Note: the PDK is modified. The flow below ran on IHP SG13G2 with a modified .lib file, in which the cells' delays, pin capacitances and power were randomly rescaled. The results are therefore not those of the original IHP SG13G2. The other PDK files (.lef, .gds, wire RC) are unchanged.

--- src/rtl/alu_arbiter.sv ---
// Two-requester round-robin front end for the shared combinational ALU.
// Holds operands stable for an opcode-dependent number of cycles, then returns the result.
module alu_arbiter #(
    parameter int WIDTH   = 32,
    parameter int DIV_LAT = 4,
    parameter int MUL_LAT = 2
) (
    input  logic             CLK,
    input  logic             RST_N,
    input  logic             A_VALID,
    output logic             A_READY,
    input  logic [WIDTH-1:0] A_OP1,
    input  logic [WIDTH-1:0] A_OP2,
    input  logic [2:0]       A_OP,
    output logic             A_RVALID,
    input  logic             A_RREADY,
    input  logic             B_VALID,
    output logic             B_READY,
    input  logic [WIDTH-1:0] B_OP1,
    input  logic [WIDTH-1:0] B_OP2,
    input  logic [2:0]       B_OP,
    output logic             B_RVALID,
    input  logic             B_RREADY,
    output logic [WIDTH-1:0] RES,
    output logic             RZF,
    output logic             RERR,
    output logic [WIDTH-1:0] ALU_OP1,
    output logic [WIDTH-1:0] ALU_OP2,
    output logic [2:0]       ALU_OP,
    input  logic [WIDTH-1:0] ALU_OPS,
    input  logic             ALU_ZF
);

    typedef enum logic [1:0] {IDLE, EXEC, RESP} state_t;

    localparam logic [2:0] OP_DIV  = 3'b101;
    localparam logic [2:0] OP_MUL  = 3'b111;
    localparam logic [3:0] DIV_CNT = 4'(DIV_LAT);
    localparam logic [3:0] MUL_CNT = 4'(MUL_LAT);

    state_t           state_q, state_d;
    logic             owner_q, owner_d;      // 1 = requester B
    logic             last_b_q, last_b_d;    // last-served pointer, 1 = B
    logic [3:0]       cnt_q, cnt_d;
    logic [WIDTH-1:0] op1_q, op1_d;
    logic [WIDTH-1:0] op2_q, op2_d;
    logic [2:0]       op_q, op_d;
    logic [WIDTH-1:0] res_q, res_d;
    logic             rzf_q, rzf_d;
    logic             rerr_q, rerr_d;

    logic             grant_a;
    logic             grant_b;
    logic [WIDTH-1:0] sel_op1;
    logic [WIDTH-1:0] sel_op2;
    logic [2:0]       sel_op;
    logic             owner_rready;

    // On a tie the requester that was not served last wins.
    assign grant_a = A_VALID && (!B_VALID || last_b_q);
    assign grant_b = B_VALID && !grant_a;

    assign A_READY = (state_q == IDLE) && grant_a;
    assign B_READY = (state_q == IDLE) && grant_b;

    assign sel_op1      = grant_b ? B_OP1 : A_OP1;
    assign sel_op2      = grant_b ? B_OP2 : A_OP2;
    assign sel_op       = grant_b ? B_OP  : A_OP;
    assign owner_rready = owner_q ? B_RREADY : A_RREADY;

    always_comb begin
        state_d  = state_q;
        owner_d  = owner_q;
        last_b_d = last_b_q;
        cnt_d    = cnt_q;
        op1_d    = op1_q;
        op2_d    = op2_q;
        op_d     = op_q;
        res_d    = res_q;
        rzf_d    = rzf_q;
        rerr_d   = rerr_q;
        case (state_q)
            IDLE: begin
                if (grant_a || grant_b) begin
                    owner_d  = grant_b;
                    last_b_d = grant_b;
                    op1_d    = sel_op1;
                    op2_d    = sel_op2;
                    op_d     = sel_op;
                    if (sel_op == OP_DIV)      cnt_d = DIV_CNT;
                    else if (sel_op == OP_MUL) cnt_d = MUL_CNT;
                    else                       cnt_d = 4'd0;
                    // Divide by zero never reaches the ALU; answer immediately.
                    if (sel_op == OP_DIV && sel_op2 == '0) begin
                        res_d   = '0;
                        rzf_d   = 1'b1;
                        rerr_d  = 1'b1;
                        state_d = RESP;
                    end else begin
                        state_d = EXEC;
                    end
                end
            end
            EXEC: begin
                if (cnt_q == 4'd0) begin
                    res_d   = ALU_OPS;
                    rzf_d   = ALU_ZF;
                    rerr_d  = 1'b0;
                    state_d = RESP;
                end else begin
                    cnt_d = cnt_q - 4'd1;
                end
            end
            RESP: begin
                if (owner_rready) state_d = IDLE;
            end
            default: state_d = IDLE;
        endcase
    end

    always_ff @(posedge CLK or negedge RST_N) begin
        if (!RST_N) begin
            state_q  <= IDLE;
            owner_q  <= 1'b0;
            last_b_q <= 1'b1;
            cnt_q    <= 4'd0;
            op1_q    <= '0;
            op2_q    <= '0;
            op_q     <= 3'd0;
            res_q    <= '0;
            rzf_q    <= 1'b0;
            rerr_q   <= 1'b0;
        end else begin
            state_q  <= state_d;
            owner_q  <= owner_d;
            last_b_q <= last_b_d;
            cnt_q    <= cnt_d;
            op1_q    <= op1_d;
            op2_q    <= op2_d;
            op_q     <= op_d;
            res_q    <= res_d;
            rzf_q    <= rzf_d;
            rerr_q   <= rerr_d;
        end
    end

    assign A_RVALID = (state_q == RESP) && !owner_q;
    assign B_RVALID = (state_q == RESP) && owner_q;
    assign RES      = res_q;
    assign RZF      = rzf_q;
    assign RERR     = rerr_q;
    assign ALU_OP1  = op1_q;
    assign ALU_OP2  = op2_q;
    assign ALU_OP   = op_q;

endmodule

--- config.mk ---
export PLATFORM = ihp-sg13g2
export DESIGN_NAME = alu_arbiter
export DESIGN_NICKNAME = d
export VERILOG_FILES = /design/src/rtl/alu_arbiter.sv
export SDC_FILE = /design/constraint.sdc
export NUM_CORES = 1
export LEC_CHECK = 0
export BUFFER_PORTS_ARGS = -buffer_cell sg13g2_buf_2
export CORE_MARGIN = 20
export CORE_UTILIZATION = 35
export CTS_BUF_LIST = sg13g2_buf_2 sg13g2_buf_4 sg13g2_buf_8
export CTS_CLUSTER_SIZE = 8
export DETAILED_ROUTE_END_ITERATION = 7
export LIB_FILES = /design/modified/sg13g2_stdcell_typ_1p20V_25C.lib
export REMOVE_ABC_BUFFERS = 1
export SLEW_MARGIN = 25
export SYNTH_ARGS = -nofsm -noshare
export SYNTH_HDL_FRONTEND = slang
export SYNTH_SLANG_ARGS = --single-unit
export TNS_END_PERCENT = 1
--- constraint.sdc ---
create_clock -name CLK -period 1.5 [get_ports CLK]
set_clock_uncertainty 0.05 [all_clocks]
set_input_delay 0.45 -clock CLK [delete_from_list [all_inputs] [get_ports CLK]]
set_output_delay 0.45 -clock CLK [all_outputs]
set_load 0.01 [all_outputs]
--- ihp-sg13g2_excerpts/config.mk ---
# From ihp-sg13g2/config.mk (excerpt)
# A value set with ?= is a default, which the design's own settings replace.
export DONT_USE_CELLS += \
sg13g2_lgcp_1 \
sg13g2_sighold \
sg13g2_slgcp_1 \
sg13g2_dfrbp_2
export IO_PLACER_V ?= Metal2
export IO_PLACER_H ?= Metal3
export CORE_MARGIN ?= 17.5
export PLACE_DENSITY ?= 0.65
export MIN_ROUTING_LAYER    ?= Metal2
export MAX_ROUTING_LAYER    ?= Metal5
--- ihp-sg13g2_excerpts/tech.lef ---
# From ihp-sg13g2/lef/sg13g2_tech.lef (excerpt)
LAYER Metal2
  TYPE ROUTING ;
  DIRECTION VERTICAL ;
  PITCH 0.48 ;
  WIDTH 0.20 ;
END Metal2
LAYER Metal3
  TYPE ROUTING ;
  DIRECTION HORIZONTAL ;
  PITCH 0.42 ;
  WIDTH 0.20 ;
END Metal3
LAYER Metal4
  TYPE ROUTING ;
  DIRECTION VERTICAL ;
  PITCH 0.48 ;
  WIDTH 0.20 ;
END Metal4
LAYER Metal5
  TYPE ROUTING ;
  DIRECTION HORIZONTAL ;
  PITCH 0.42 ;
  WIDTH 0.20 ;
END Metal5
# From ihp-sg13g2/lef/sg13g2_stdcell.lef (excerpt)
SITE CoreSite
  CLASS CORE ;
  SIZE 0.48 BY 3.78 ;
END CoreSite
--- ihp-sg13g2_excerpts/setRC.tcl ---
# From ihp-sg13g2/setRC.tcl (excerpt)
# kohm/um and pF/um, for estimates until the routed wires are extracted.
set_layer_rc -layer Metal2 -resistance 2.53519E-03 -capacitance 1.69121E-04
set_layer_rc -layer Metal3 -resistance 1.54329E-03 -capacitance 1.82832E-04
set_layer_rc -layer Metal4 -resistance 6.31424E-04 -capacitance 1.66454E-04
set_layer_rc -layer Metal5 -resistance 6.84051E-04 -capacitance 8.57431E-05
set_wire_rc -signal -resistance 2.07259E-03 -capacitance 1.73072E-04
set_wire_rc -clock -resistance 2.48603E-03 -capacitance 1.44812E-04
--- ihp-sg13g2_excerpts/modified/cells.lib ---
/* modified .lib: these are not the original PDK's values */
/* An excerpt, not the whole library; the values are the modified ones that the flow read. It holds,
   for a selection of cell families, the type with the most instances after synthesis (run 1). It
   also covers part of the worst setup path after layout (run 1). Delay tables are given for some
   arcs of that path, cut to the rows and columns near its slews and loads. The other tables are
   samples, cut to their first index points. Other cells, attributes and tables are omitted. */
/* /design/modified/sg13g2_stdcell_typ_1p20V_25C.lib (modified) */
library (sg13g2_stdcell_typ_1p20V_25C) {
  delay_model : table_lookup;
  capacitive_load_unit (1,pf);
  leakage_power_unit : "1pW";
  time_unit : "1ns";
  voltage_unit : "1V";
  nom_voltage : 1.2;
  power_lut_template (POWER_7x7ds1) {
    variable_1 : input_transition_time;
    variable_2 : total_output_net_capacitance;
  }
  lu_table_template (TIMING_DELAY_7x7ds1) {
    variable_1 : input_net_transition;
    variable_2 : total_output_net_capacitance;
  }
  power_lut_template (passive_POWER_7x1ds1) {
    variable_1 : input_transition_time;
  }
  cell (sg13g2_a22oi_1) {
    area : 10.8486;
    cell_leakage_power : 65.2665;
    pin (Y) {
      direction : "output";
      function : "!((A1*A2)+(B1*B2))";
      max_capacitance : 0.3;
      timing () {
        related_pin : "A1";
        timing_sense : negative_unate;
        timing_type : combinational;
        cell_rise (TIMING_DELAY_7x7ds1) {
          index_1 ("0.0186, 0.0966");
          index_2 ("0.001, 0.0234, 0.039");
          values ( \
            "0.045964, 0.157717, 0.23438", \
            "0.0697238, 0.186028, 0.263007" \
          );
        }
      }
    }
    pin (A1) {
      direction : "input";
      capacitance : 0.00307257;
      rise_capacitance : 0.00304976;
      fall_capacitance : 0.00309538;
    }
    pin (A2) {
      direction : "input";
      capacitance : 0.00306473;
      rise_capacitance : 0.00311559;
      fall_capacitance : 0.00301389;
    }
    pin (B1) {
      direction : "input";
      capacitance : 0.00300749;
      rise_capacitance : 0.0031433;
      fall_capacitance : 0.00287169;
    }
    pin (B2) {
      direction : "input";
      capacitance : 0.00298524;
      rise_capacitance : 0.003048;
      fall_capacitance : 0.00292248;
    }
  }
  cell (sg13g2_and2_1) {
    area : 9.072;
    cell_leakage_power : 59.1723;
    pin (X) {
      direction : "output";
      function : "(A*B)";
      max_capacitance : 0.3;
    }
    pin (A) {
      direction : "input";
      capacitance : 0.00233916;
      rise_capacitance : 0.00234082;
      fall_capacitance : 0.00233748;
    }
    pin (B) {
      direction : "input";
      capacitance : 0.00233323;
      rise_capacitance : 0.00238234;
      fall_capacitance : 0.00228412;
    }
  }
  cell (sg13g2_and2_2) {
    area : 10.8864;
    pin (X) {
      direction : "output";
      function : "(A*B)";
      max_capacitance : 0.6;
      timing () {
        related_pin : "B";
        timing_sense : positive_unate;
        timing_type : combinational;
        cell_rise (TIMING_DELAY_7x7ds1) {
          index_1 ("0.0186, 0.0966, 0.174");
          index_2 ("0.001, 0.0468");
          values ( \
            "0.0932922, 0.177355", \
            "0.129585, 0.21441", \
            "0.156177, 0.242897" \
          );
        }
      }
    }
    pin (A) {
      direction : "input";
      capacitance : 0.00233555;
      rise_capacitance : 0.00233923;
      fall_capacitance : 0.00233186;
    }
    pin (B) {
      direction : "input";
      capacitance : 0.00234896;
      rise_capacitance : 0.0024025;
      fall_capacitance : 0.00229543;
    }
  }
  cell (sg13g2_buf_1) {
    area : 7.2576;
    cell_leakage_power : 45.23;
    pin (X) {
      direction : "output";
      function : "A";
      max_capacitance : 0.3;
      timing () {
        related_pin : "A";
        timing_sense : positive_unate;
        timing_type : combinational;
        cell_rise (TIMING_DELAY_7x7ds1) {
          index_1 ("0.0186, 0.0966, 0.174");
          index_2 ("0.001, 0.0234");
          values ( \
            "0.0596411, 0.138378", \
            "0.0995692, 0.179074", \
            "0.124546, 0.204935" \
          );
        }
      }
    }
    pin (A) {
      direction : "input";
      capacitance : 0.00239919;
      rise_capacitance : 0.00243029;
      fall_capacitance : 0.00236809;
    }
  }
  cell (sg13g2_buf_8) {
    area : 23.5872;
    pin (X) {
      direction : "output";
      function : "A";
      max_capacitance : 2.4;
      timing () {
        related_pin : "A";
        timing_sense : positive_unate;
        timing_type : combinational;
        cell_rise (TIMING_DELAY_7x7ds1) {
          index_1 ("0.0186, 0.0966");
          index_2 ("0.001, 0.1872");
          values ( \
            "0.0670445, 0.154453", \
            "0.112414, 0.201234" \
          );
        }
      }
    }
    pin (A) {
      direction : "input";
      capacitance : 0.00907973;
      rise_capacitance : 0.00923138;
      fall_capacitance : 0.00892808;
    }
  }
  cell (sg13g2_dfrbpq_1) {
    area : 48.9888;
    cell_leakage_power : 245.048;
    pin (Q) {
      direction : "output";
      function : "IQ";
      max_capacitance : 0.3;
    }
    pin (CLK) {
      direction : "input";
      capacitance : 0.00304665;
      rise_capacitance : 0.00326629;
      fall_capacitance : 0.0027904;
      internal_power () {
        rise_power (passive_POWER_7x1ds1) {
          index_1 ("0.0186, 0.0966");
          values ( \
            "0.00983165, 0.00948784" \
          );
        }
      }
    }
    pin (D) {
      direction : "input";
      capacitance : 0.00156158;
      rise_capacitance : 0.00155048;
      fall_capacitance : 0.00157269;
    }
    pin (RESET_B) {
      direction : "input";
      capacitance : 0.00559533;
      rise_capacitance : 0.00560625;
      fall_capacitance : 0.00558622;
    }
    ff (IQ,IQN) {
      clear : "RESET_B'";
      clocked_on : "CLK";
      next_state : "D";
    }
  }
  cell (sg13g2_dfrbpq_2) {
    area : 50.8032;
    pin (Q) {
      direction : "output";
      function : "IQ";
      max_capacitance : 0.6;
      timing () {
        related_pin : "CLK";
        timing_sense : non_unate;
        timing_type : rising_edge;
        cell_rise (TIMING_DELAY_7x7ds1) {
          index_1 ("0.0186, 0.0966");
          index_2 ("0.001, 0.0468, 0.078");
          values ( \
            "0.224422, 0.320588, 0.378957", \
            "0.274738, 0.370892, 0.429217" \
          );
        }
      }
    }
    pin (CLK) {
      direction : "input";
      capacitance : 0.00305697;
      rise_capacitance : 0.00327698;
      fall_capacitance : 0.00280028;
    }
    pin (D) {
      direction : "input";
      capacitance : 0.00156561;
      rise_capacitance : 0.00155466;
      fall_capacitance : 0.00157656;
    }
    pin (RESET_B) {
      direction : "input";
      capacitance : 0.00564379;
      rise_capacitance : 0.00565519;
      fall_capacitance : 0.0056343;
    }
    ff (IQ,IQN) {
      clear : "RESET_B'";
      clocked_on : "CLK";
      next_state : "D";
    }
  }
  cell (sg13g2_inv_1) {
    area : 5.4432;
    cell_leakage_power : 52.9227;
    pin (Y) {
      direction : "output";
      function : "!(A)";
      max_capacitance : 0.3;
      timing () {
        related_pin : "A";
        timing_sense : negative_unate;
        timing_type : combinational;
        cell_rise (TIMING_DELAY_7x7ds1) {
          index_1 ("0.0186, 0.0966, 0.174");
          index_2 ("0.001, 0.0234, 0.039");
          values ( \
            "0.0207703, 0.0857459, 0.129418", \
            "0.0402317, 0.128653, 0.174065", \
            "0.0499539, 0.16264, 0.213349" \
          );
        }
      }
    }
    pin (A) {
      direction : "input";
      capacitance : 0.00260938;
      rise_capacitance : 0.00265647;
      fall_capacitance : 0.0025623;
    }
  }
  cell (sg13g2_mux2_1) {
    area : 18.144;
    cell_leakage_power : 100.999;
    pin (X) {
      direction : "output";
      function : "(!S*A0)+(S*A1)";
      max_capacitance : 0.3;
      timing () {
        related_pin : "A0";
        timing_sense : positive_unate;
        timing_type : combinational;
        cell_rise (TIMING_DELAY_7x7ds1) {
          index_1 ("0.0186, 0.0966");
          index_2 ("0.001, 0.0234");
          values ( \
            "0.0653205, 0.123709", \
            "0.0946831, 0.153347" \
          );
        }
      }
      internal_power () {
        related_pin : "S";
        rise_power (POWER_7x7ds1) {
          index_1 ("0.0186, 0.0966");
          index_2 ("0.001, 0.0234");
          values ( \
            "0.00735218, 0.00766047", \
            "0.0072782, 0.00757085" \
          );
        }
      }
    }
    pin (A0) {
      direction : "input";
      capacitance : 0.00241908;
      rise_capacitance : 0.00245602;
      fall_capacitance : 0.00238213;
    }
    pin (A1) {
      direction : "input";
      capacitance : 0.00250961;
      rise_capacitance : 0.0025464;
      fall_capacitance : 0.00247282;
    }
    pin (S) {
      direction : "input";
      capacitance : 0.00439377;
      rise_capacitance : 0.00443403;
      fall_capacitance : 0.00435351;
    }
  }
  cell (sg13g2_nand2_1) {
    area : 7.2576;
    cell_leakage_power : 40.6228;
    pin (Y) {
      direction : "output";
      function : "!(A*B)";
      max_capacitance : 0.3;
    }
    pin (A) {
      direction : "input";
      capacitance : 0.00265506;
      rise_capacitance : 0.00269343;
      fall_capacitance : 0.00261668;
    }
    pin (B) {
      direction : "input";
      capacitance : 0.00273987;
      rise_capacitance : 0.00284835;
      fall_capacitance : 0.00263138;
    }
  }
  cell (sg13g2_nand2b_1) {
    area : 9.072;
    pin (Y) {
      direction : "output";
      function : "!(!A_N*B)";
      max_capacitance : 0.3;
      timing () {
        related_pin : "A_N";
        timing_sense : positive_unate;
        timing_type : combinational;
        cell_rise (TIMING_DELAY_7x7ds1) {
          index_1 ("0.0186, 0.0966, 0.174");
          index_2 ("0.001, 0.0234, 0.039");
          values ( \
            "0.0432346, 0.0975773, 0.1337", \
            "0.0709161, 0.125733, 0.16201", \
            "0.0883743, 0.143692, 0.179912" \
          );
        }
      }
    }
    pin (A_N) {
      direction : "input";
      capacitance : 0.00206281;
      rise_capacitance : 0.00209033;
      fall_capacitance : 0.00203528;
    }
    pin (B) {
      direction : "input";
      capacitance : 0.00278334;
      rise_capacitance : 0.00289221;
      fall_capacitance : 0.00267448;
    }
  }
  cell (sg13g2_nor2_1) {
    area : 7.2576;
    cell_leakage_power : 42.291;
    pin (Y) {
      direction : "output";
      function : "!(A+B)";
      max_capacitance : 0.3;
      timing () {
        related_pin : "A";
        timing_sense : negative_unate;
        timing_type : combinational;
        cell_rise (TIMING_DELAY_7x7ds1) {
          index_1 ("0.0186, 0.0966");
          index_2 ("0.001, 0.0234");
          values ( \
            "0.0348168, 0.143521", \
            "0.0544568, 0.169353" \
          );
        }
      }
      internal_power () {
        related_pin : "B";
        rise_power (POWER_7x7ds1) {
          index_1 ("0.0186, 0.0966, 0.174");
          index_2 ("0.001, 0.0234, 0.039");
          values ( \
            "0.00133116, 0.00158014, 0.00158163", \
            "0.00128145, 0.00142919, 0.00145036", \
            "0.00137328, 0.00141601, 0.00142736" \
          );
        }
      }
    }
    pin (A) {
      direction : "input";
      capacitance : 0.00331434;
      rise_capacitance : 0.00328328;
      fall_capacitance : 0.00334541;
    }
    pin (B) {
      direction : "input";
      capacitance : 0.00318178;
      rise_capacitance : 0.00326212;
      fall_capacitance : 0.00310142;
    }
  }
  cell (sg13g2_o21ai_1) {
    area : 9.072;
    cell_leakage_power : 63.32;
    pin (Y) {
      direction : "output";
      function : "!((A1+A2)*B1)";
      max_capacitance : 0.3;
      timing () {
        related_pin : "A1";
        timing_sense : negative_unate;
        timing_type : combinational;
        cell_rise (TIMING_DELAY_7x7ds1) {
          index_1 ("0.0186, 0.0966, 0.174");
          index_2 ("0.001, 0.0234");
          values ( \
            "0.0962518, 0.322023", \
            "0.137302, 0.368686", \
            "0.163993, 0.408622" \
          );
        }
      }
    }
    pin (A1) {
      direction : "input";
      capacitance : 0.00273096;
      rise_capacitance : 0.00280599;
      fall_capacitance : 0.00265593;
    }
    pin (A2) {
      direction : "input";
      capacitance : 0.00270589;
      rise_capacitance : 0.00285731;
      fall_capacitance : 0.00255446;
    }
    pin (B1) {
      direction : "input";
      capacitance : 0.0025998;
      rise_capacitance : 0.00267269;
      fall_capacitance : 0.00252691;
    }
  }
  cell (sg13g2_or3_1) {
    area : 12.7008;
    cell_leakage_power : 85.3461;
    pin (X) {
      direction : "output";
      function : "(A+B+C)";
      max_capacitance : 0.3;
      timing () {
        related_pin : "A";
        timing_sense : positive_unate;
        timing_type : combinational;
        cell_rise (TIMING_DELAY_7x7ds1) {
          index_1 ("0.0186, 0.0966, 0.174");
          index_2 ("0.001, 0.0234, 0.039");
          values ( \
            "0.0852144, 0.1745, 0.232197", \
            "0.139183, 0.22899, 0.286634", \
            "0.175875, 0.267123, 0.324717" \
          );
        }
      }
    }
    pin (A) {
      direction : "input";
      capacitance : 0.00246452;
      rise_capacitance : 0.00247457;
      fall_capacitance : 0.00245448;
    }
    pin (B) {
      direction : "input";
      capacitance : 0.00240125;
      rise_capacitance : 0.00243616;
      fall_capacitance : 0.00236634;
    }
    pin (C) {
      direction : "input";
      capacitance : 0.00228293;
      rise_capacitance : 0.00237442;
      fall_capacitance : 0.00219144;
    }
  }
}
The following results are with the modified .lib, not the original.
# The excerpt's cells in the synthesized netlist (run 1)
# lib_cell count total_area_um2
set synth_cells_by_type {}
lappend synth_cells_by_type {dfrbpq_1 109 5339.8}
lappend synth_cells_by_type {mux2_1 98 1778.1}
lappend synth_cells_by_type {nor2_1 68 493.5}
lappend synth_cells_by_type {o21ai_1 23 208.7}
lappend synth_cells_by_type {inv_1 23 125.2}
lappend synth_cells_by_type {a22oi_1 19 206.1}
lappend synth_cells_by_type {buf_1 15 108.9}
lappend synth_cells_by_type {nand2_1 8 58.1}
lappend synth_cells_by_type {buf_8 4 94.3}
lappend synth_cells_by_type {and2_1 4 36.3}
lappend synth_cells_by_type {nand2b_1 3 27.2}
lappend synth_cells_by_type {or3_1 1 12.7}
lappend synth_cells_by_type {{other types (17)} 92 1268.3}
lappend synth_cells_by_type {{all cells} 467 9757.1}

# Cell delays on the worst setup path of the routed design (run 1)
# With extracted wires. A load is pins plus wire; the timer also models wire resistance, so a delay can differ from the table's value at that load.
dict set report layout_path_start {
  path_type {reg2out}
  launch_clk_at_ns 0.2930
}
# lib_cell arc edges input_wire_delay_ns input_slew_ns fanout output_load_pF arc_delay_ns t_out_ns
set layout_arcs {}
lappend layout_arcs {dfrbpq_2 {CLK -> Q} {rise -> rise} 0.0000 0.0427 2 0.0092 0.2571 0.5501}
lappend layout_arcs {nand2b_1 {A_N -> Y} {rise -> rise} 0.0001 0.0446 2 0.0078 0.0690 0.6193}
lappend layout_arcs {and2_2 {B -> X} {rise -> rise} 0.0001 0.0380 2 0.0125 0.1235 0.7428}
lappend layout_arcs {buf_1 {A -> X} {rise -> rise} 0.0000 0.0470 1 0.0029 0.0810 0.8238}
lappend layout_arcs {and2_2 {B -> X} {rise -> rise} 0.0000 0.0277 3 0.0257 0.1425 0.9663}
lappend layout_arcs {buf_8 {A -> X} {rise -> rise} 0.0010 0.0739 1 0.0144 0.1055 1.0728}
dict set report layout_path_end {
  t_arrival_ns 1.0730
  t_required_ns 1.0000
  path_slack_ns -0.0730
}

The following results are with the modified .lib, not the original.
==> impl_metrics.toml, run 1 <==
[critical_path]
crit_top_cell = "and2_2"
setup.worst_path.end_class = "primary output"
cp_max_fo = 3
critPathBufInv = 2
critPathArrivalTime_ns = 1.07
critPathSlowestCell = "dfrbpq_2"
required_ns = 1.00
crit_family = "simple AND/OR/NAND/NOR gates"
cpPeakStageDelay_ns = 0.26
crit_chain = "nand2b_1 > and2_2 > buf_1 > and2_2 > buf_8"
worstSetupStartpointType = "flop"
path_class = "flop to primary output"

[cts]
cts_hold_buf = 0
cts_inserted_buffers = 17
clockRootBuffer = "buf_8"
htreeDepth = 4
clock_latency_ns = 0.30
clock-sinks = 109
cts_tree = "built"
cts.reportedPaths.clkPinSlew_ns = 0.04
clockBufferDepth = 2

[timing]
rsz0062_at_grt = "yes"
final-max-slew-violation-count = 0
relSlewSlack = 0.914
period_minus_slack_ns = 1.57
fin_crit_sh = 1.05
worst_slack_ns = -0.0730
drv_fanout = 1
finalHoldViolCount = 0
setup_viol = 20
worst_pin_slew_ns = 0.217
fmax_mhz = 636

[die]
core_area_um2 = 27100
die_y_um = 207
die_w_um = 207
rows = 43
io_pins = 278
tapCellCount = 0
dieArea_um2 = 42800
start_util = 0.360

[routing]
vias = 4821
avgRoutedWirePerCell_um = 30.5
drt_pre_antenna_iters = 4
viasPerCell = 5.56
detail-route-antenna-nets = 0
wl_um = 26400
drcViolationCount = 0
drtIter0Drc = 199

[run_status]
violations = "fanout limit, setup timing"
outcome = "finished with violations"

[global_route]
grt_usage = 0.0806
grt-ovfl-total = 0
grt_pass1_wl_um = 38200
antenna_found_initial = 0
grt_pass1_vias = 5340
grt_max_degree = 17

[yosys]
yosys_warnings = 1
syn_inst = 467
synth.cell_area_um2 = 9760
ys_types = 29
ys_seq_area_frac = 0.547
avgSynthCellArea_um2 = 20.9
ys_seq_elements = 109
synthFlopType = "dfrbpq_1"

[power_and_ir_drop]
internal_power_w = 0.00856
p_switching_w = 0.00334
peakVddDrop_mv = 9.16
sw_frac_of_total = 0.281
p_clk_frac = 0.133
p_seq_frac = 0.480
p_leak_nw = 545
p_per_area_nw_per_um2 = 864
power_frac_comb = 0.387

[placed_design]
io_buffers = 277
hpwlAfterDp_um = 22200
pre_cts_ws_ns = -0.469
gp_congestion = 0.600

[final_layout]
fin_nets = 1039
area_growth_pct = 41.1
antenna_cells = 0
final_util = 0.509
drive_above_1_share = 0.431

[job]
cap_violations = 0

[min_path]
hp-class = "input port to flop"
[routing by layer]
metal   wire length, µm  GRT usage  up-vias
Metal5                0          0        -
Metal4              215          0        0
Metal3            12400      0.137       45
Metal2            13800      0.191     2243
Metal1                -          -     2533
[flip-flops by register name, indices dropped and copies added (netlist names)]
signal    count
ALU_OP2      32
cnt_q         4
ALU_OP1      32
owner_q       1
last_b_q      1
RERR          1
state_q       2
RZF           1
RES          32
ALU_OP        3
[cell families after synthesis]
| kind of cell | synth area share |
|---|---|
| AOI/OAI and AO/OA | 0.0566 |
| and+or+nand+nor | 0.142 |
| DFF | 0.547 |
| buffers and inverters | 0.0714 |
| muxes | 0.182 |
[repair_timing]
action,in CTS,in global routing
resized for setup,15,14
pin swaps,1,4
endpoints found under the hold margin,0,0
setup endpoints to repair,47,99
cloned,0,0
setup buffers,6,0
[layout by cell type, fill, tap and decap left out, drive strengths merged, types with 6 or more instances in the layout]
master	instances
nor3	39
nor4	15
mux2	98
nor2	69
a22oi	19
buf	431
o21ai	23
nand2	8
dfrbpq	109
a21o	6
inv	23
[through the flow]
step                      power, W  std cells  setup TNS, ns  instance area (µm²)  hold WS (ns)
final                       0.0119        867         -0.442                13800         0.294
after global routing        0.0126        867          -4.01                13800         0.262
after CTS                   0.0119        867          -1.77                13700         0.267
after detailed placement    0.0102        841         -26.02                13100         0.298
after global placement      0.0101        840         -22.60                13100         0.298
after floorplan            0.00774        436         -82.88                 9190         0.282
[synth_stat cells (4+ instances only)]
| master | n | share of area |
|---|---|---|
| a21o_1 | 6 | 0.0078 |
| o21ai_1 | 23 | 0.021 |
| a22oi_1 | 19 | 0.021 |
| buf_8 | 4 | 0.0097 |
| nand3_1 | 4 | 0.0037 |
| dfrbpq_1 | 109 | 0.55 |
| inv_1 | 23 | 0.013 |
| nor4_1 | 8 | 0.0089 |
| nor3_1 | 39 | 0.036 |
| buf_16 | 7 | 0.033 |
| nor4_2 | 7 | 0.016 |
| buf_2 | 4 | 0.0037 |
| and2_1 | 4 | 0.0037 |
| nand4_1 | 4 | 0.0045 |
| nand2_1 | 8 | 0.0060 |
| buf_1 | 15 | 0.011 |
| mux2_1 | 98 | 0.18 |
| nor2_1 | 68 | 0.051 |
[path summary, 6_finish.rpt]
path                             startpoint          end  slack, ns  depth (start not counted)
worst max-delay path               last_b_q      B_READY      -0.07                          5
worst min-delay path            ALU_OPS[11]      RES[11]       0.29                          3
worst max register to register     last_b_q          RZF      -0.01                          8
worst min register to register     cnt_q[3]     cnt_q[3]       0.32                          2
max in group asynchronous             RST_N  ALU_OP1[26]       0.52                          3
min in group asynchronous             RST_N  ALU_OP1[24]       0.43                          1
[worst register-to-register path, delay by kind of cell, from the launching register on]
kind | cells | stage delay [ns]
and+or+nand+nor | 4 | 0.42
AOI/OAI and AO/OA | 1 | 0.24
buffers and inverters | 3 | 0.39
DFF | 1 | 0.26
[power by group through the flow]
stage	sequential (W)	combinational, W	clock, W
2_1_floorplan	0.00589	0.00184	0
4_1_cts	0.00572	0.00455	0.00163
3_3_place_gp	0.00571	0.00440	0
3_5_place_dp	0.00573	0.00451	0
6_report	0.00571	0.00461	0.00158
5_1_grt	0.00582	0.00502	0.00172
[layout make-up]
cell class	instances	area, µm²
clock buffer	20	428
inverter	23	125
sequential	109	5350
multi-input combinational	304	3760
fill	1532	13300
timing repair buffer	411	4110
No activity file was read; power rests on OpenSTA's default activity.
==> inputs of run 2 (changes only) <==
- ABC_AREA: default -> 1
The following results are with the modified .lib, not the original.
==> run 2 against run 1 <==
Final cell count is 24% higher. Clock-buffer cell count did not move. Setup slack worse by 0.18 ns. Die area is 1.4% higher. Final area is 7.6% higher. The run still ends with fanout limit, setup timing unresolved. Power is 4.4% higher. Largest cell class unchanged. Synthesized area is 1.7% higher. Combinational power grew 10%. Register-to-register slack worse by 0.24 ns.
==> impl_metrics.toml, run 2 <==
[final_layout]
fillers = 1571
antenna_cells = 0
mostFrequentLayoutCell = "buf_2"
fin_nets = 1244
fin_cells = 1072
drive_above_1_share = 0.423
area_growth_pct = 49.2
final_cell_mix = "buf_2 (298), dfrbpq_1 (106), buf_1 (106)"

[yosys]
ys_seq_area_frac = 0.538
syn_inst = 644
yosysTopAreaCellShare = 0.538
yosys-top-cells-count = "nand2_1 (130), dfrbpq_1 (109), inv_1 (56), nor2_1 (56), a21oi_1 (55)"
synth_top_area_cell = "dfrbpq_1"
ys_types = 22
synth.cell_area_um2 = 9920
synthFlopType = "dfrbpq_1"
avgSynthCellArea_um2 = 15.4
yosys-top-cells-area = "dfrbpq_1 (54%), nand2_1 (9.5%), a21oi_1 (5.0%)"
ys_seq_elements = 109
synth_most_common_cell = "nand2_1"
yosys_warnings = 1

[cts]
htreeDepth = 4
clock_latency_ns = 0.30
clock-sinks = 109
clockRootBuffer = "buf_8"
clockBufferDepth = 2
cts_inserted_buffers = 17
cts_tree = "built"
cts.reportedPaths.clkPinSlew_ns = 0.05

[timing]
worst_pin_slew_ns = 0.304
rsz0062_at_grt = "yes"
fmax_mhz = 571
period_minus_slack_ns = 1.75
drv_fanout = 1
hold_ws_ns = 0.282
finalHoldViolCount = 0
fin_crit_sh = 1.17
final-max-slew-violation-count = 0
relSlewSlack = 0.879
worst_slack_ns = -0.252
tns_ns = -8.83
setup_viol = 39

[power_and_ir_drop]
p_clk_frac = 0.127
internal_power_w = 0.00852
power_frac_comb = 0.409
p_seq_frac = 0.464
sw_frac_of_total = 0.314
p_leak_nw = 512
p_per_area_nw_per_um2 = 839
power_w = 0.0124
peakVddDrop_mv = 23.3
p_switching_w = 0.00390

[job]
cap_violations = 0

[global_route]
grt_pass1_wl_um = 40200
grt_util_metal3 = 0.138
grt_usage = 0.0831
top_usage_layer = "Metal2"
grt_pass1_vias = 5811
grt_max_degree = 17
globalRoutemetal2Util = 0.201
use_metal4 = 0
grt-ovfl-total = 0
antenna_found_initial = 0

[critical_path]
worstSetupStartpointType = "flop"
cp_max_fo = 8
required_ns = 1.60
cpPeakStageDelay_ns = 0.26
critPathArrivalTime_ns = 1.85
crit_chain = "inv_2 > a21oi_2 > buf_8 > buf_16 > buf_8 > a21oi_2 > nor2_2 > nand2_2 > nor2_2 > nand3_1 > nand2_2 > nand2_2 > buf_8 > nand2_1 > nand2_2"
path_class = "flop to flop"
setup.worst_path.end_class = "flop"
critPathSlowestCell = "dfrbpq_2"
crit_top_cell = "nand2_2"

[routing]
metal3WireLength_um = 12600
avgRoutedWirePerCell_um = 25.9
detail-route-antenna-nets = 0
vias = 5481
drcViolationCount = 0
wl_um = 27700
viasPerCell = 5.11
drtIter0Drc = 162
metal4WireLength_um = 319
drt_pre_antenna_iters = 4
metal2_length_um = 14800

[die]
rows = 43
dieArea_um2 = 43400
core_area_um2 = 27300
io_pins = 278
tapCellCount = 0
die_y_um = 208
die_w_um = 208
start_util = 0.363

[placed_design]
gp_congestion = 0.616
io_buffers = 277
numPlacedInstances = 1039
hpwlAfterDp_um = 23100

[min_path]
hp-class = "input port to flop"

[run_status]
outcome = "finished with violations"
violations = "fanout limit, setup timing"
==> run 2: path summary, 6_finish.rpt <==
path | start | to | slack, ns | cells after the start
max | last_b_q | RES[23] | -0.25 | 15
max reg2reg | last_b_q | RES[23] | -0.25 | 15
min reg2reg | cnt_q[3] | cnt_q[3] | 0.29 | 1
min | B_OP1[31] | ALU_OP1[31] | 0.28 | 3
min in group asynchronous | RST_N | RERR | 0.45 | 1
max in group asynchronous | RST_N | RES[14] | 0.46 | 3
==> run 2: power by group through the flow <==
stage | registers, W | logic, W | clock network [W]
detailed placement | 0.00576 | 0.00470 | 0
floorplan | 0.00592 | 0.00150 | 0
finish | 0.00576 | 0.00508 | 0.00158
global route | 0.00587 | 0.00561 | 0.00172
CTS | 0.00574 | 0.00485 | 0.00162
global placement | 0.00575 | 0.00464 | 0
==> run 2: timing repair <==
item / 4_1_cts / 5_1_grt
setup endpoints to repair: 38 / 41
hold buffers: 0 / 0
setup buffers: 1 / 12
pin swaps: 2 / 16
resized for setup: 18 / 88
==> run 2: logic make-up after synthesis <==
kind of cell           synth area share
AND/OR/NAND/NOR                   0.249
AO/OA/AOI/OAI                     0.112
flip-flops                        0.538
buffers and inverters            0.0803
multiplexers                     0.0201
==> run 2: routing by layer <==
layer	vias to the layer above	part of all wire
Metal3	55	0.45
Metal4	0	0.011
Metal2	2400	0.54
Metal5	-	0
Metal1	3026	-
==> run 2: per-stage QoR <==
stage	util	setup WS (ns)	cell area, µm²
2_1_floorplan	-	-1.51	9460
3_3_place_gp	0.502	-0.519	13700
3_5_place_dp	0.502	-0.561	13700
4_1_cts	0.522	-0.270	14300
5_1_grt	0.542	-0.392	14800
6_report	0.542	-0.252	14800
==> run 2: worst max-delay path: cells and delay by family, from the launching register on <==
kind | cells | cell delay [ns]
buf+inv | 5 | 0.56
flops | 1 | 0.26
compound gates | 2 | 0.15
simple gates | 8 | 0.57
==> run 2: cell type report <==
type / count / area (µm²) / area share
Multi-Input combinational cell: 435 / 4100 / 0.277
Sequential cell: 109 / 5350 / 0.361
Inverter: 60 / 334 / 0.0225
Clock buffer: 20 / 428 / 0.0289
Timing Repair Buffer: 448 / 4600 / 0.311
==> inputs of run 3 (changes only) <==
- SLEW_MARGIN: 25 -> 20
- clock period: 1.5 -> 2.13 ns (I/O delays scaled with it)
The following results are with the modified .lib, not the original.
==> run 3 against run 2 <==
The flow finishes with violations (fanout limit). Combinational power shrank 41%. Worst hold slack improved by 0.0091 ns. Sequential share of layout area increased by 2.7 points. Power down 34%. Non-clock buffer count is 30 lower. Final area down 7.0%.
==> impl_metrics.toml, run 3 (synthesis gave the netlist of run 2 again) <==
[routing]
drtIter0Drc = 191
vias = 5433
viasPerCell = 5.21
drt_pre_antenna_iters = 4
wl_um = 27100
metal3WireLength_um = 12800
avgRoutedWirePerCell_um = 26.0
detail-route-antenna-nets = 0
metal4WireLength_um = 450
metal2_length_um = 13900
drcViolationCount = 0

[cts]
clockBufferDepth = 2
htreeDepth = 4
cts_tree = "built"
clock-sinks = 109
cts_inserted_buffers = 17
cts.reportedPaths.clkPinSlew_ns = 0.04
clockRootBuffer = "buf_8"
cts_hold_buf = 0
clock_latency_ns = 0.30

[final_layout]
final_cell_area_um2 = 13800
fillers = 1650
fin_nets = 1214
mostFrequentLayoutCell = "buf_2"
final_util = 0.504
area_growth_pct = 38.8
antenna_cells = 0
final_cell_mix = "buf_2 (294), nand2_1 (129), dfrbpq_1 (109)"
drive_above_1_share = 0.330

[die]
die_y_um = 208
tapCellCount = 0
rows = 43
core_area_um2 = 27300
dieArea_um2 = 43400
io_pins = 278
die_w_um = 208
start_util = 0.363

[power_and_ir_drop]
p_leak_nw = 541
power_w = 0.00816
p_per_area_nw_per_um2 = 593
peakVddDrop_mv = 7.57

[critical_path]
setup.worst_path.end_class = "primary output"
critPathArrivalTime_ns = 1.32
path_class = "input port to primary output"
required_ns = 1.44
cp_max_fo = 4
worstSetupStartpointType = "input port"

[global_route]
grt-ovfl-total = 0
antenna_found_initial = 0
grt_max_degree = 17
grt_usage = 0.0821
grt_pass1_vias = 5787
grt_pass1_wl_um = 39800

[placed_design]
gp_congestion = 0.614
hpwlAfterDp_um = 23100
io_buffers = 277
placedInstanceArea_um2 = 13300

[timing]
worst_pin_slew_ns = 0.344
final-max-slew-violation-count = 0
hold_ws_ns = 0.291
period_minus_slack_ns = 2.01
fmax_mhz = 498
drv_fanout = 1
finalHoldViolCount = 0
relSlewSlack = 0.863
setup_viol = 0
fin_crit_sh = 0.943

[run_status]
violations = "fanout limit"
outcome = "finished with violations"

[job]
cap_violations = 0

[min_path]
hp-class = "flop to flop"
-- run 3: worst max-delay path: stages --
cell and delay [ns]:
buf_2 0.08, inv_2 0.04, a21oi_2 0.08, buf_8 0.12
buf_8 0.09, nand2_1 0.09, inv_1 0.07, buf_2 0.12
-- run 3: worst paths after layout --
| check | from | to | slack [ns] | cells past startpoint |
|---|---|---|---|---|
| min reg2reg | cnt_q[3] | cnt_q[3] | 0.29 | 1 |
| min in group asynchronous | RST_N | ALU_OP2[27] | 0.74 | 2 |
| min | cnt_q[3] | cnt_q[3] | 0.29 | 1 |
| max reg2reg | last_b_q | RES[14] | 0.30 | 17 |
| max in group asynchronous | RST_N | RES[15] | 0.74 | 3 |
| max | B_VALID | B_READY | 0.12 | 8 |
-- run 3: repair_timing --
item | 4_1_cts | 5_1_grt
setup buffers | 0 | 4
pin swaps | 0 | 1
resized for setup | 1 | 6
setup endpoints to repair | 29 | 36
gates cloned | 0 | 0
-- run 3: layout make-up --
class                      instances  area (µm²)  area share
inverter                          60         334      0.0242
multi-input combinational        435        3800       0.276
sequential                       109        5340       0.388
timing repair buffer             418        3870       0.281
clock buffer                      20         428      0.0311
-- run 3: where the power goes --
group / switching (W) / internal (W)
Clock: 0.000509 / 0.000603
Sequential: 0.000344 / 0.00369
Combinational: 0.00169 / 0.00132
-- run 3: routing by layer --
| layer | global-route usage | vias to the layer above | share of wire |
|---|---|---|---|
| Metal5 | 0 | - | 0 |
| Metal4 | 0.00207 | 0 | 0.017 |
| Metal3 | 0.140 | 51 | 0.47 |
| Metal2 | 0.192 | 2427 | 0.51 |
| Metal1 | - | 2955 | - |
-- run 3: metrics by stage --
| stage | worst slack [ns] | std cells | setup TNS (ns) |
|---|---|---|---|
| 2_1_floorplan | -1.06 | 604 | -69.58 |
| 3_3_place_gp | -0.135 | 1017 | -4.06 |
| 3_5_place_dp | -0.366 | 1018 | -11.62 |
| 4_1_cts | 0.0000355 | 1038 | 0 |
| 5_1_grt | -0.00418 | 1042 | -0.00418 |
| 6_report | 0.121 | 1042 | 0 |
